`config.mk`:
```
export PLATFORM = asap7
export DESIGN_NAME = adc_capture_ctrl
export DESIGN_NICKNAME = d
export VERILOG_FILES = /design/src/rtl/adc_capture_pkg.sv /design/src/rtl/adc_level_trigger.sv /design/src/rtl/adc_capture_ctrl.sv
export SDC_FILE = /design/constraint.sdc
export NUM_CORES = 1
export LEC_CHECK = 0
export ABC_AREA = 1
export BUFFER_PORTS_ARGS = -buffer_cell BUFx3_ASAP7_75t_R
export CORE_AREA = 2.5 2.5 18.7 18.9
export CORNER = TC
export DETAILED_ROUTE_END_ITERATION = 8
export DIE_AREA = 0 0 21.2 21.4
export GPL_TIMING_DRIVEN = 0
export PLACE_DENSITY_LB_ADDON = 0.12
export SLEW_MARGIN = 10
export SYNTH_ARGS = -nofsm -noshare
export SYNTH_HDL_FRONTEND = slang
export SYNTH_SLANG_ARGS = --single-unit
export TNS_END_PERCENT = 100
```
`constraint.sdc`:
```
# times in ps, capacitances in fF
create_clock -name clk -period 620 [get_ports clk]
set_input_delay 0 -clock clk [delete_from_list [all_inputs] [get_ports clk]]
set_output_delay 0 -clock clk [all_outputs]
set_load 1 [all_outputs]
```
`src/rtl/adc_capture_pkg.sv`:
```
// Shared types and constants for the ADC capture controller.
// State encoding, default counter width and the FIFO word packing order.
package adc_capture_pkg;

    typedef enum logic [1:0] {
        ST_IDLE      = 2'd0,
        ST_WAIT_TRIG = 2'd1,
        ST_CAPTURE   = 2'd2,
        ST_DONE      = 2'd3
    } cap_state_t;

    localparam int CNT_W_DEFAULT = 20;
    localparam int SAMPLE_W      = 16;
    localparam int WORD_W        = 32;

    // Channel 1 occupies the high half of the FIFO word, channel 2 the low half.
    localparam int CH1_LSB = 16;
    localparam int CH2_LSB = 0;

    function automatic logic [WORD_W-1:0] pack_word(input logic [SAMPLE_W-1:0] ch1,
                                                    input logic [SAMPLE_W-1:0] ch2);
        logic [WORD_W-1:0] w;
        w = '0;
        w[CH1_LSB +: SAMPLE_W] = ch1;
        w[CH2_LSB +: SAMPLE_W] = ch2;
        return w;
    endfunction

endpackage

```
`src/rtl/adc_level_trigger.sv`:
```
// Channel-1 level-crossing detector used when ADC_LEVEL_TRIGGER_EN is defined.
// Keeps the previous valid sample and flags a crossing of a signed threshold.
module adc_level_trigger
    import adc_capture_pkg::*;
(
    input  logic                clk,
    input  logic                reset,
    input  logic                clear,
    input  logic                sample_vld,
    input  logic [SAMPLE_W-1:0] sample,
    input  logic [SAMPLE_W-1:0] level,
    input  logic                rising,
    output logic                hit
);

    logic signed [SAMPLE_W-1:0] cur_s;
    logic signed [SAMPLE_W-1:0] level_s;
    logic signed [SAMPLE_W-1:0] prev_p0;
    logic                       vld_p0;

    assign cur_s   = $signed(sample);
    assign level_s = $signed(level);

    function automatic logic crossed(input logic signed [SAMPLE_W-1:0] prev,
                                     input logic signed [SAMPLE_W-1:0] cur,
                                     input logic signed [SAMPLE_W-1:0] thr,
                                     input logic                       up);
        if (up)
            return (prev < thr) && (cur >= thr);
        else
            return (prev > thr) && (cur <= thr);
    endfunction

    // Previous valid sample; arming invalidates it so a stale sample cannot fire
    always_ff @(posedge clk) begin
        if (reset || clear) begin
            prev_p0 <= '0;
            vld_p0  <= 1'b0;
        end else if (sample_vld) begin
            prev_p0 <= cur_s;
            vld_p0  <= 1'b1;
        end
    end

    // A hit needs a valid current sample and a valid predecessor
    always_comb begin
        hit = sample_vld && vld_p0 && crossed(prev_p0, cur_s, level_s, rising);
    end

endmodule

```
`src/rtl/adc_capture_ctrl.sv`:
```
// Host-armed fixed-length capture from the SYZYGY ADC receiver into the sample FIFO.
// Runs entirely in the adc_data_clk domain. Define ADC_LEVEL_TRIGGER_EN to start
// the capture on a channel-1 level crossing instead of the first valid sample.
module adc_capture_ctrl
    import adc_capture_pkg::*;
#(
    parameter int CNT_W = CNT_W_DEFAULT
) (
    input  logic               clk,
    input  logic               reset,
    input  logic               arm,
    input  logic               abort,
    input  logic [CNT_W-1:0]   sample_count,
    input  logic [15:0]        adc_data_1,
    input  logic [15:0]        adc_data_2,
    input  logic               data_valid,
    input  logic               rdy,
    input  logic               fifo_prog_full,
    input  logic               fifo_busy,
    input  logic [15:0]        trig_level,
    input  logic               trig_rising,
    output logic [31:0]        fifo_din,
    output logic               fifo_wr_en,
    output logic               busy,
    output logic               done,
    output logic               overflow,
    output logic [CNT_W-1:0]   words_written
);

    cap_state_t        state;
    cap_state_t        state_nx;
    logic [CNT_W-1:0]  target;
    logic [CNT_W-1:0]  target_nx;
    logic [CNT_W-1:0]  count_nx;
    logic [CNT_W-1:0]  count_inc;
    logic              ovf_nx;
    logic              wr_nx;
    logic              take;
    logic              sample_ok;
    logic              stop_req;
    logic              arm_ok;
    logic              arm_accept;
    logic              trig_hit;

    logic              wr_en_p1;
    logic [31:0]       din_p1;
    logic [CNT_W-1:0]  words_p1;
    logic              ovf_p1;
    logic              busy_p1;
    logic              done_p1;

    // A sample is usable only when the receiver is aligned and the SERDES is ready
    assign sample_ok = data_valid & rdy;
    assign arm_ok    = arm & rdy & ~fifo_busy;
    // A FIFO reset during an active capture is treated exactly like a host abort
    assign stop_req  = abort | (fifo_busy & ((state == ST_WAIT_TRIG) | (state == ST_CAPTURE)));
    assign count_inc = words_p1 + CNT_W'(1);

`ifdef ADC_LEVEL_TRIGGER_EN
    adc_level_trigger u_trig (
        .clk        (clk),
        .reset      (reset),
        .clear      (arm_accept),
        .sample_vld (sample_ok),
        .sample     (adc_data_1),
        .level      (trig_level),
        .rising     (trig_rising),
        .hit        (trig_hit)
    );
`else
    logic unused_trig;
    assign unused_trig = ^{trig_level, trig_rising};
    assign trig_hit    = sample_ok;
`endif

    // Next-state, write decision and status updates
    always_comb begin
        state_nx   = state;
        target_nx  = target;
        count_nx   = words_p1;
        ovf_nx     = ovf_p1;
        wr_nx      = 1'b0;
        arm_accept = 1'b0;
        take       = 1'b0;
        if (stop_req) begin
            state_nx = ST_IDLE;
        end else begin
            case (state)
                ST_IDLE, ST_DONE: begin
                    if (arm_ok) begin
                        arm_accept = 1'b1;
                        target_nx  = sample_count;
                        count_nx   = '0;
                        ovf_nx     = 1'b0;
                        state_nx   = (sample_count == '0) ? ST_DONE : ST_WAIT_TRIG;
                    end
                end
                ST_WAIT_TRIG: begin
                    if (trig_hit) begin
                        take     = 1'b1;
                        state_nx = ST_CAPTURE;
                    end
                end
                ST_CAPTURE: begin
                    take = sample_ok;
                end
                default: begin
                    state_nx = ST_IDLE;
                end
            endcase
            if (take) begin
                if (fifo_prog_full) begin
                    ovf_nx = 1'b1;
                end else begin
                    wr_nx    = 1'b1;
                    count_nx = count_inc;
                    if (count_inc == target)
                        state_nx = ST_DONE;
                end
            end
        end
    end

    // State, target and host-visible status, updated on the same edge as the write
    always_ff @(posedge clk) begin
        if (reset) begin
            state    <= ST_IDLE;
            target   <= '0;
            words_p1 <= '0;
            ovf_p1   <= 1'b0;
            busy_p1  <= 1'b0;
            done_p1  <= 1'b0;
        end else begin
            state    <= state_nx;
            target   <= target_nx;
            words_p1 <= count_nx;
            ovf_p1   <= ovf_nx;
            busy_p1  <= (state_nx == ST_WAIT_TRIG) || (state_nx == ST_CAPTURE);
            done_p1  <= (state_nx == ST_DONE);
        end
    end

    // ---- stage p1: registered FIFO write port ----
    always_ff @(posedge clk) begin
        if (reset) begin
            wr_en_p1 <= 1'b0;
            din_p1   <= '0;
        end else begin
            wr_en_p1 <= wr_nx;
            if (wr_nx)
                din_p1 <= pack_word(adc_data_1, adc_data_2);
        end
    end

    assign fifo_wr_en    = wr_en_p1;
    assign fifo_din      = din_p1;
    assign busy          = busy_p1;
    assign done          = done_p1;
    assign overflow      = ovf_p1;
    assign words_written = words_p1;

endmodule

```
==> qor.json, run 1 <==
{
  "finClkSkew": {"value": 6.08, "unit": "ps"},
  "cts_root_buffer": {"value": "BUFx4_ASAP7_75t_R"},
  "worst_hold_path.num_cells": {"value": 5},
  "cts_tree": {"value": "done"},
  "diodes": {"value": 0},
  "detail_route.drc_violations": {"value": 0},
  "worstPathMaxFanout": {"value": 8},
  "finalCritPeriodShare": {"value": 65.2, "unit": "%"},
  "post_synth_design_cell_area": {"value": 64.7, "unit": "sq um"},
  "tritoncts_num_sinks": {"value": 78},
  "crit_slowest_cell": {"value": "DFFHQNx1_ASAP7_75t_R"},
  "r2r_cells": {"value": 11},
  "most-common-layout-cells": {"value": "BUFx2_ASAP7_75t_R (223), BUFx3_ASAP7_75t_R (117), OA21x2_ASAP7_75t_R (101), INVx1_ASAP7_75t_R (99), DFFHQNx1_ASAP7_75t_R (78)"},
  "mappedNetlistNets": {"value": 608},
  "routability_driven_placement_congestion_ratio": {"value": 0.553},
  "ys_types": {"value": 29},
  "detailed_place_hpwl": {"value": 1590, "unit": "um"},
  "finalSetupViolCount": {"value": 0},
  "cellPowerDensity": {"value": 3260, "unit": "nW/um^2"},
  "clock_tree.htree_level_count": {"value": 3},
  "hp-start": {"value": "sample_count[6]"},
  "grt_first_pass_wirelength": {"value": 3090, "unit": "um"},
  "core_area": {"value": 262, "unit": "sq um"},
  "antenna_left": {"value": 0},
  "syn_area_per_cell": {"value": 0.122, "unit": "sq um"},
  "timing.fmax": {"value": 2470, "unit": "MHz"},
  "post-cts-setup-buffers": {"value": 0},
  "cp-start-kind": {"value": "flop"},
  "total_gr_overflow": {"value": 0},
  "ioPinCount": {"value": 133},
  "synth.ff_latch_count": {"value": 78},
  "groute.usage.overall": {"value": 5.47, "unit": "%"},
  "synthCells": {"value": 531},
  "cap_violations": {"value": 0},
  "nNetsFinal": {"value": 933},
  "wirelength": {"value": 2090, "unit": "um"},
  "first_global_vias": {"value": 5532},
  "regToRegSetupSlack": {"value": 216, "unit": "ps"},
  "cts_repair_resize_count": {"value": 0},
  "worst_path_max_stage_delay": {"value": 81, "unit": "ps"},
  "hold_viol": {"value": 0},
  "m4RoutedLength": {"value": 136, "unit": "um"},
  "buffer_ports.inserted": {"value": 114},
  "finalCriticalPeriod": {"value": 404, "unit": "ps"},
  "ys_warn_count": {"value": 1},
  "clock_slew_at_reported_path_ffs": {"value": 31, "unit": "ps"},
  "start_util": {"value": 24.7, "unit": "%"},
  "clkLatencyLatePin": {"value": 68, "unit": "ps"},
  "largest_net_degree_at_the_start_of_global_routing": {"value": 15},
  "p_leak": {"value": 101, "unit": "nW"},
  "crit_path_end_kind": {"value": "flop"},
  "drtPass1Iterations": {"value": 3},
  "run_status": {"value": "completed"},
  "routed_length_on_m2": {"value": 827, "unit": "um"},
  "vias": {"value": 5864},
  "worstReg2RegStart": {"value": "words_written[0]$_SDFFE_PP0N_"},
  "placementRows": {"value": 60},
  "die_h": {"value": 21.4, "unit": "um"},
  "layout.cells.most_common": {"value": "BUFx2_ASAP7_75t_R"},
  "drt_iter0_markers": {"value": 100},
  "drive_above_1_share": {"value": 58.8, "unit": "%"},
  "cp_cell_sequence": {"value": "NOR2x2 -> NAND2x1 -> NOR2x1 -> NAND3x1 -> NOR3x1 -> OAI21x1 -> NAND2x1 -> NAND3x1 -> OAI21x1 -> OR2x2 -> AOI21x1"},
  "detailroute.wirelength.m3": {"value": 1020, "unit": "um"},
  "max_slew_vio_count": {"value": 0},
  "ir_worst_vdd": {"value": 1100, "unit": "uV"},
  "worst_r2r_endpoint": {"value": "busy$_SDFF_PP0_"},
  "setup-tns-final": {"value": 0, "unit": "ps"},
  "min_delay_worst_endpoint": {"value": "target[6]$_SDFFE_PP0P_"},
  "die-width": {"value": 21.2, "unit": "um"},
  "crit_type": {"value": "reg2reg"},
  "rsz_0062_raised_after_global_routing": {"value": "false"},
  "max_slew.worst_pin.slew": {"value": 90.6, "unit": "ps"},
  "cts.hold.buffers_added": {"value": 157},
  "cp.arrival": {"value": 461, "unit": "ps"},
  "maxSlewHeadroom": {"value": 71.7, "unit": "%"},
  "fp.dieArea": {"value": 454, "unit": "sq um"},
  "cp_num_buf_inv": {"value": 0},
  "area_delta_synth_final": {"value": 46.8, "unit": "%"},
  "synth_sequential_area_ratio": {"value": 35.2, "unit": "%"},
  "fin_worst_hold_slack": {"value": 2.89, "unit": "ps"},
  "cts-buffers-inserted": {"value": 9},
  "wl_per_cell": {"value": 2.13, "unit": "um"},
  "cp.required": {"value": 677, "unit": "ps"},
  "cts-root-to-sink-buffers": {"value": 2},
  "routed_via_density": {"value": 5.98},
  "worstHoldPathType": {"value": "in2reg"},
  "cpLargestDelayFamily": {"value": "simple AND/OR/NAND/NOR gates"}
}
## synthesized netlist by cell type (all sizes together)
library cell / number / share of area (%)
AND2: 22 / 3.1
AND3: 5 / 0.68
AND4: 1 / 0.16
AO21: 10 / 1.4
AO32: 19 / 3.4
AOI21: 24 / 4.3
BUF: 27 / 3.2
DFFHQN: 78 / 35
INV: 101 / 6.9
NAND2: 28 / 4.1
NAND3: 16 / 4.0
NOR2: 45 / 6.7
NOR3: 8 / 2.0
OA21: 101 / 16
OA211: 1 / 0.18
OAI21: 25 / 4.5
OAI22: 1 / 0.23
OR2: 1 / 0.14
OR4: 7 / 1.1
XOR2: 11 / 2.7
## worst max path at each step
stage	slack [ps]	end	start	depth (start not counted)
6_report	216	busy$_SDFF_PP0_	words_written[0]$_SDFFE_PP0N_	11
5_1_grt	195	busy$_SDFF_PP0_	words_written[0]$_SDFFE_PP0N_	11
4_1_cts	214	busy$_SDFF_PP0_	words_written[0]$_SDFFE_PP0N_	11
3_5_place_dp	213	busy$_SDFF_PP0_	words_written[0]$_SDFFE_PP0N_	13
3_3_place_gp	216	busy$_SDFF_PP0_	words_written[0]$_SDFFE_PP0N_	12
2_1_floorplan	262	busy$_SDFF_PP0_	words_written[0]$_SDFFE_PP0N_	13
## state kept, by name, indices dropped and copies added, names as in the netlist
| name | count |
|---|---|
| fifo_din | 32 |
| target | 20 |
| words_written | 20 |
| state | 2 |
| busy | 1 |
| done | 1 |
| fifo_wr_en | 1 |
| overflow | 1 |
## cells by family after synthesis
family / after synthesis / share of synthesized area, %
AOI/OAI and AO/OA: 181 / 30.0
DFF: 78 / 35.2
buffers and inverters: 128 / 10.1
xor gates and xnor gates: 11 / 2.75
and+or+nand+nor: 133 / 22.0
## where the power goes
part / internal (mW) / switching, mW
Combinational: 0.0273 / 0.0172
Sequential: 0.150 / 0.00107
Clock: 0.0522 / 0.0614
Total: 0.230 / 0.0797
## routing by layer
layer | track usage, % | share of wire [%] | vias up
M1 | - | - | 2382
M2 | 11.2 | 40 | 3171
M3 | 11.5 | 49 | 224
M4 | 1.99 | 6.5 | 87
M5 | 1.80 | 5.1 | 0
M6 | 0 | 0 | 0
M7 | 0 | 0 | -
## worst reg2reg max path, delay by kind of cell, from the launching register on
kind             cells  stage delay, ps
AO/OA/AOI/OAI        3              52
flip-flops           1              81
AND/OR/NAND/NOR      8             261
## cell type report
type                    instances  area, sq um
fillers                      1324          167
repair buffers                314         24.6
clock buffers                  12         1.59
multi-input cells             325         35.4
clock inverters                 4        0.627
plain buffers                  27         2.08
well taps                     120         3.50
flip-flops and latches         78         22.7
inverters                     101         4.46
## metrics by stage
step / instance area, sq um / setup WS (ps) / utilization [%] / instances / power (mW)
global route: 95.0 / 195 / 36.3 / 981 / 0.320
floorplan: 64.7 / 262 / - / 531 / 0.172
global placement: 78.2 / 216 / 29.9 / 765 / 0.185
finish: 95.0 / 216 / 36.3 / 981 / 0.310
CTS: 91.8 / 214 / 35.1 / 938 / 0.308
detailed placement: 78.2 / 213 / 29.9 / 765 / 0.185
Power figures use the tool's default switching activity.
==> inputs of run 2 (changes only) <==
==> constraint.sdc (replaced) <==
# times in ps, capacitances in fF
create_clock -name clk -period 370 [get_ports clk]
set_input_delay 0 -clock clk [delete_from_list [all_inputs] [get_ports clk]]
set_output_delay 0 -clock clk [all_outputs]
set_load 1 [all_outputs]
==> run 2 against run 1 <==
Setup slack lost 210 ps. Clock-buffer cell count is the same. Power grew 68%.
==> qor.json, run 2 (same netlist as run 1, synthesis figures left out) <==
{
  "diodes": {"value": 0},
  "grt_first_pass_wirelength": {"value": 3100, "unit": "um"},
  "detail_route.drc_violations": {"value": 0},
  "global_route.usage.m3": {"value": 11.5, "unit": "%"},
  "largest_register_ffs": {"value": 32},
  "rsz_0062_raised_after_global_routing": {"value": "true"},
  "drtPass1Iterations": {"value": 3},
  "clock_tree.htree_level_count": {"value": 3},
  "global_route.usage.m4": {"value": 1.92, "unit": "%"},
  "clock_slew_at_reported_path_ffs": {"value": 29, "unit": "ps"},
  "number_of_inserted_filler_cells_in_the_final_layout": {"value": 1321},
  "detailed_place_hpwl": {"value": 1590, "unit": "um"},
  "antenna_left": {"value": 0},
  "die_h": {"value": 21.4, "unit": "um"},
  "finClkSkew": {"value": 5.58, "unit": "ps"},
  "crit_type": {"value": "reg2reg"},
  "tritoncts_num_sinks": {"value": 78},
  "cts_tree": {"value": "done"},
  "wl_per_cell": {"value": 2.12, "unit": "um"},
  "cts_root_buffer": {"value": "BUFx4_ASAP7_75t_R"},
  "p_leak": {"value": 104, "unit": "nW"},
  "placementRows": {"value": 60},
  "buffer_ports.inserted": {"value": 114},
  "most-common-layout-cells": {"value": "BUFx2_ASAP7_75t_R (223), BUFx3_ASAP7_75t_R (128), OA21x2_ASAP7_75t_R (101), INVx1_ASAP7_75t_R (97), DFFHQNx1_ASAP7_75t_R (77)"},
  "worstPathMaxFanout": {"value": 5},
  "layout.cells.most_common": {"value": "BUFx2_ASAP7_75t_R"},
  "fp.dieArea": {"value": 454, "unit": "sq um"},
  "die-width": {"value": 21.2, "unit": "um"},
  "grt_use_m2": {"value": 11.3, "unit": "%"},
  "cellPowerDensity": {"value": 5400, "unit": "nW/um^2"},
  "core_area": {"value": 262, "unit": "sq um"},
  "wirelength": {"value": 2100, "unit": "um"},
  "cp-start-kind": {"value": "flop"},
  "total_gr_overflow": {"value": 0},
  "maxSlewHeadroom": {"value": 66.5, "unit": "%"},
  "crit_path_end_kind": {"value": "flop"},
  "start_util": {"value": 24.7, "unit": "%"},
  "routed_via_density": {"value": 5.90},
  "cp.required": {"value": 424, "unit": "ps"},
  "dp_worst_setup_slack": {"value": -37.4, "unit": "ps"},
  "cap_violations": {"value": 0},
  "cts-buffers-inserted": {"value": 9},
  "vias": {"value": 5852},
  "drive_above_1_share": {"value": 60.3, "unit": "%"},
  "ir_worst_vdd": {"value": 1800, "unit": "uV"},
  "finalCriticalPeriod": {"value": 364, "unit": "ps"},
  "first_global_vias": {"value": 5534},
  "routability_driven_placement_congestion_ratio": {"value": 0.553},
  "fin_worst_hold_slack": {"value": 5.25, "unit": "ps"},
  "cts-root-to-sink-buffers": {"value": 2},
  "global_route.peak_usage_layer": {"value": "M3"},
  "finalCritPeriodShare": {"value": 98.5, "unit": "%"},
  "nNetsFinal": {"value": 944},
  "finalSetupViolCount": {"value": 0},
  "groute.usage.overall": {"value": 5.49, "unit": "%"},
  "ioPinCount": {"value": 133},
  "run_status": {"value": "completed"},
  "final_critical_path_setup_slack": {"value": 5.56, "unit": "ps"},
  "max_slew.worst_pin.slew": {"value": 107, "unit": "ps"},
  "area_delta_synth_final": {"value": 49.0, "unit": "%"},
  "max_slew_vio_count": {"value": 0},
  "worstHoldPathType": {"value": "in2reg"},
  "timing.fmax": {"value": 2740, "unit": "MHz"},
  "largest_net_degree_at_the_start_of_global_routing": {"value": 15},
  "hold_viol": {"value": 0},
  "drt_iter0_markers": {"value": 94},
  "clkLatencyLatePin": {"value": 68, "unit": "ps"},
  "cp.arrival": {"value": 419, "unit": "ps"}
}
## run 2: cell types whose count changed in the layout (fill, tap and decap cells not counted), sizes merged
| cell | before | now |
|---|---|---|
| BUF | 353 | 364 |
## run 2: worst paths after layout
check	from	end	slack [ps]	cells after the start
min reg2reg	target[5]$_SDFFE_PP0P_	target[5]$_SDFFE_PP0P_	55	1
min	sample_count[16]	target[16]$_SDFFE_PP0P_	5	5
max reg2reg	words_written[7]$_SDFFE_PP0N_	busy$_SDFF_PP0_	6	13
max	words_written[7]$_SDFFE_PP0N_	busy$_SDFF_PP0_	6	13
## run 2: critical path, cell delays in order, from the launching register on
cell and delay, ps:
DFFHQNx1_ASAP7_75t_R 73, NOR2x1_ASAP7_75t_R 34, NAND2x2_ASAP7_75t_R 26, INVx1_ASAP7_75t_R 22, NAND2x2_ASAP7_75t_R 24, NAND2x1_ASAP7_75t_R 15, XOR2x2_ASAP7_75t_R 35, NOR2x1_ASAP7_75t_R 11
NAND2x1_ASAP7_75t_R 13, NOR2x1_ASAP7_75t_R 17, NAND3x1_ASAP7_75t_R 19, OAI21x1_ASAP7_75t_R 21, OR2x2_ASAP7_75t_R 29, AOI21x1_ASAP7_75t_R 11
## run 2: per-layer routing
layer  vias to the layer above  part of all wire [%]  wire length (um)
M1                        2404                     -                 -
M2                        3113                    39               819
M3                         246                    49              1030
M4                          89                   6.9               145
M5                           0                   5.0               106
M6                           0                     0                 0
M7                           -                     0                 0
## run 2: cell type report
class | count | area, sq um | area share, %
inverter | 101 | 4.49 | 4.66
buffer | 27 | 2.10 | 2.18
multi-input combinational | 325 | 35.8 | 37.2
sequential | 78 | 22.8 | 23.6
clock buffer | 12 | 1.59 | 1.65
tap | 120 | 3.50 | 3.63
clock inverter | 4 | 0.627 | 0.650
timing repair buffer | 325 | 25.5 | 26.5
## run 2: power breakdown
part	internal, mW	switching [mW]	total [mW]	leakage [nW]
clock network	0.0875	0.103	0.191	2.57
registers	0.252	0.00178	0.254	17.2
logic	0.0463	0.0291	0.0755	83.9
## run 2: what timing repair did
item	CTS	global route
setup endpoints to repair	5	14
gates resized for setup	7	3
pin swaps	2	1
endpoints found under the hold margin	59	44
hold buffers	158	43
setup buffers	6	4
## run 2: stage by stage
step                cells  power (mW)  utilization (%)  area (sq um)  setup TNS [ps]
detailed placement    765       0.310             29.9          78.2           -95.4
global route          992       0.537             36.9          96.4           -7.04
finish                992       0.520             36.9          96.4               0
CTS                   945       0.517             35.5          92.8               0
global placement      765       0.310             29.9          78.2           -82.6
floorplan             531       0.289                -          64.7               0
==> inputs of run 3 (changes only) <==
--- a/config.mk
+++ b/config.mk
@@ -12,6 +12,7 @@
 export DETAILED_ROUTE_END_ITERATION = 8
 export DIE_AREA = 0 0 21.2 21.4
 export GPL_TIMING_DRIVEN = 0
+export HOLD_SLACK_MARGIN = 8.0
 export PLACE_DENSITY_LB_ADDON = 0.12
 export SLEW_MARGIN = 10
 export SYNTH_ARGS = -nofsm -noshare
==> run 3 against run 2 <==
Die area unchanged. Critical path type unchanged. Clock power about the same. Cell count increased by 1.6%. Flip-flop and latch count unchanged. Setup slack got worse by 0.44 ps. Register-to-register slack about the same. First-iteration DRC count increased by 1.1%. Non-clock buffer count increased by 16.
==> qor.json, run 3 (same netlist as run 1, synthesis figures left out) <==
{
  "buffer_ports.inserted": {"value": 114},
  "timing.fmax": {"value": 2740, "unit": "MHz"},
  "cts_tree": {"value": "done"},
  "max_slew.worst_pin.slew": {"value": 104, "unit": "ps"},
  "cp_cell_sequence": {"value": "NOR2x1 -> NAND2x2 -> INVx1 -> NAND2x2 -> NAND2x1 -> XOR2x2 -> NOR2x1 -> NAND2x1 -> NOR2x1 -> NAND3x1 -> OAI21x1 -> OR2x2 -> AOI21x1"},
  "die_h": {"value": 21.4, "unit": "um"},
  "worstHoldPathType": {"value": "in2reg"},
  "wirelength": {"value": 2110, "unit": "um"},
  "placementRows": {"value": 60},
  "hold_viol": {"value": 0},
  "worstPathMaxFanout": {"value": 5},
  "dp_worst_setup_slack": {"value": -37.4, "unit": "ps"},
  "largest_register_ffs": {"value": 32},
  "routability_driven_placement_congestion_ratio": {"value": 0.553},
  "final_critical_path_setup_slack": {"value": 5.11, "unit": "ps"},
  "crit_type": {"value": "reg2reg"},
  "nNetsFinal": {"value": 960},
  "finClkSkew": {"value": 5.47, "unit": "ps"},
  "power.share.sequential": {"value": 48.5, "unit": "%"},
  "cp_num_buf_inv": {"value": 1},
  "net-switching-power": {"value": 135, "unit": "uW"},
  "start_util": {"value": 24.7, "unit": "%"},
  "power.internal": {"value": 388, "unit": "uW"},
  "drt_iter0_markers": {"value": 95},
  "swShare": {"value": 25.8, "unit": "%"},
  "final_design_area_no_fill": {"value": 97.6, "unit": "sq um"},
  "routed_via_density": {"value": 5.85},
  "groute.usage.overall": {"value": 5.48, "unit": "%"},
  "clock_tree.htree_level_count": {"value": 3},
  "top_layer_used": {"value": "M5"},
  "finalSetupViolCount": {"value": 0},
  "cp_common_cell": {"value": "NOR2x1_ASAP7_75t_R"},
  "number_of_inserted_filler_cells_in_the_final_layout": {"value": 1324},
  "diodes": {"value": 0},
  "drive_above_1_share": {"value": 61.0, "unit": "%"},
  "cp-start-kind": {"value": "flop"},
  "finalCritPeriodShare": {"value": 98.6, "unit": "%"},
  "cts_root_buffer": {"value": "BUFx4_ASAP7_75t_R"},
  "antenna_left": {"value": 0},
  "cap_violations": {"value": 0},
  "vias": {"value": 5894},
  "crit_slowest_cell": {"value": "DFFHQNx1_ASAP7_75t_R"},
  "cts-root-to-sink-buffers": {"value": 2},
  "fp.dieArea": {"value": 454, "unit": "sq um"},
  "run_status": {"value": "completed"},
  "ioPinCount": {"value": 133},
  "routed_length_on_m2": {"value": 828, "unit": "um"},
  "area_delta_synth_final": {"value": 50.8, "unit": "%"},
  "layout.cells.most_common": {"value": "BUFx2_ASAP7_75t_R"},
  "max_slew_vio_count": {"value": 0},
  "p_leak": {"value": 105, "unit": "nW"},
  "cpLargestDelayFamily": {"value": "simple AND/OR/NAND/NOR gates"},
  "ir_worst_vdd": {"value": 1800, "unit": "uV"},
  "largest_net_degree_at_the_start_of_global_routing": {"value": 15},
  "rsz_0062_raised_after_global_routing": {"value": "true"},
  "detailroute.wirelength.m3": {"value": 1030, "unit": "um"},
  "layout.core_utilization": {"value": 37.3, "unit": "%"},
  "first_global_vias": {"value": 5547},
  "cellPowerDensity": {"value": 5360, "unit": "nW/um^2"},
  "clkLatencyLatePin": {"value": 68, "unit": "ps"},
  "fin_worst_hold_slack": {"value": 9.76, "unit": "ps"},
  "total_gr_overflow": {"value": 0},
  "m4RoutedLength": {"value": 141, "unit": "um"},
  "maxSlewHeadroom": {"value": 67.4, "unit": "%"},
  "most-common-layout-cells": {"value": "BUFx2_ASAP7_75t_R (239), BUFx3_ASAP7_75t_R (128), OA21x2_ASAP7_75t_R (101), INVx1_ASAP7_75t_R (97), DFFHQNx1_ASAP7_75t_R (77)"},
  "detailed_place_hpwl": {"value": 1590, "unit": "um"},
  "wl_per_cell": {"value": 2.09, "unit": "um"},
  "grt_first_pass_wirelength": {"value": 3100, "unit": "um"},
  "worst_path_max_stage_delay": {"value": 73, "unit": "ps"},
  "die-width": {"value": 21.2, "unit": "um"},
  "clock_slew_at_reported_path_ffs": {"value": 27, "unit": "ps"},
  "drtPass1Iterations": {"value": 3},
  "placed_area": {"value": 78.2, "unit": "sq um"},
  "tritoncts_num_sinks": {"value": 78},
  "pwr-share-clk": {"value": 36.6, "unit": "%"},
  "cp.required": {"value": 424, "unit": "ps"},
  "cts-buffers-inserted": {"value": 9},
  "detail_route.drc_violations": {"value": 0},
  "cp.arrival": {"value": 419, "unit": "ps"},
  "core_area": {"value": 262, "unit": "sq um"},
  "finalCriticalPeriod": {"value": 365, "unit": "ps"},
  "crit_path_end_kind": {"value": "flop"},
  "share_comb_of_total_power": {"value": 14.9, "unit": "%"}
}
run 3: final cells by class:
type	instances	area [sq um]	share of cell area (%)
inverter	101	4.49	4.60
timing repair buffer	341	26.7	27.3
sequential	78	22.8	23.3
buffer	27	2.10	2.15
clock buffer	12	1.59	1.63
clock inverter	4	0.627	0.643
tap	120	3.50	3.59
multi-input combinational	325	35.8	36.7
run 3: repair_timing:
item,in CTS,in global routing
resized for setup,7,3
hold endpoints to repair,60,51
setup buffers,6,4
endpoints found under the setup margin,5,14
hold buffers,159,58
pin swaps,2,1
run 3: per-stage QoR:
stage	power [mW]	cells	setup TNS (ps)
after floorplan	0.289	531	0
after global placement	0.310	765	-82.6
after detailed placement	0.310	765	-95.4
after CTS	0.517	946	0
after global routing	0.540	1008	-7.07
final	0.523	1008	0
run 3: worst paths after layout:
kind                                  from  slack [ps]                     end  cells after the start
max          words_written[7]$_SDFFE_PP0N_           5         busy$_SDFF_PP0_                     13
min                                    rdy          10     state[0]$_SDFF_PP0_                      6
max reg2reg  words_written[7]$_SDFFE_PP0N_           5         busy$_SDFF_PP0_                     13
min reg2reg         target[5]$_SDFFE_PP0P_          55  target[5]$_SDFFE_PP0P_                      1
run 3: worst min-delay path, cell delays in order:
cell,delay (ps)
BUFx3_ASAP7_75t_R,14
AND3x1_ASAP7_75t_R,17
INVx1_ASAP7_75t_R,12
AO21x1_ASAP7_75t_R,21
OAI21x1_ASAP7_75t_R,11
AND3x1_ASAP7_75t_R,16
run 3: metal layers:
| layer | global-route usage (%) | up-vias |
|---|---|---|
| M1 | - | 2436 |
| M2 | 11.3 | 3140 |
| M3 | 11.5 | 228 |
| M4 | 1.92 | 90 |
| M5 | 1.84 | 0 |
| M6 | 0 | 0 |
| M7 | 0 | - |
run 3: power by group through the flow:
| stage | sequential (mW) | clock, mW | combinational (mW) |
|---|---|---|---|
| floorplan | 0.265 | 0 | 0.0243 |
| global placement | 0.265 | 0 | 0.0452 |
| detailed placement | 0.265 | 0 | 0.0453 |
| CTS | 0.254 | 0.195 | 0.0681 |
| global route | 0.254 | 0.204 | 0.0820 |
| finish | 0.254 | 0.191 | 0.0780 |
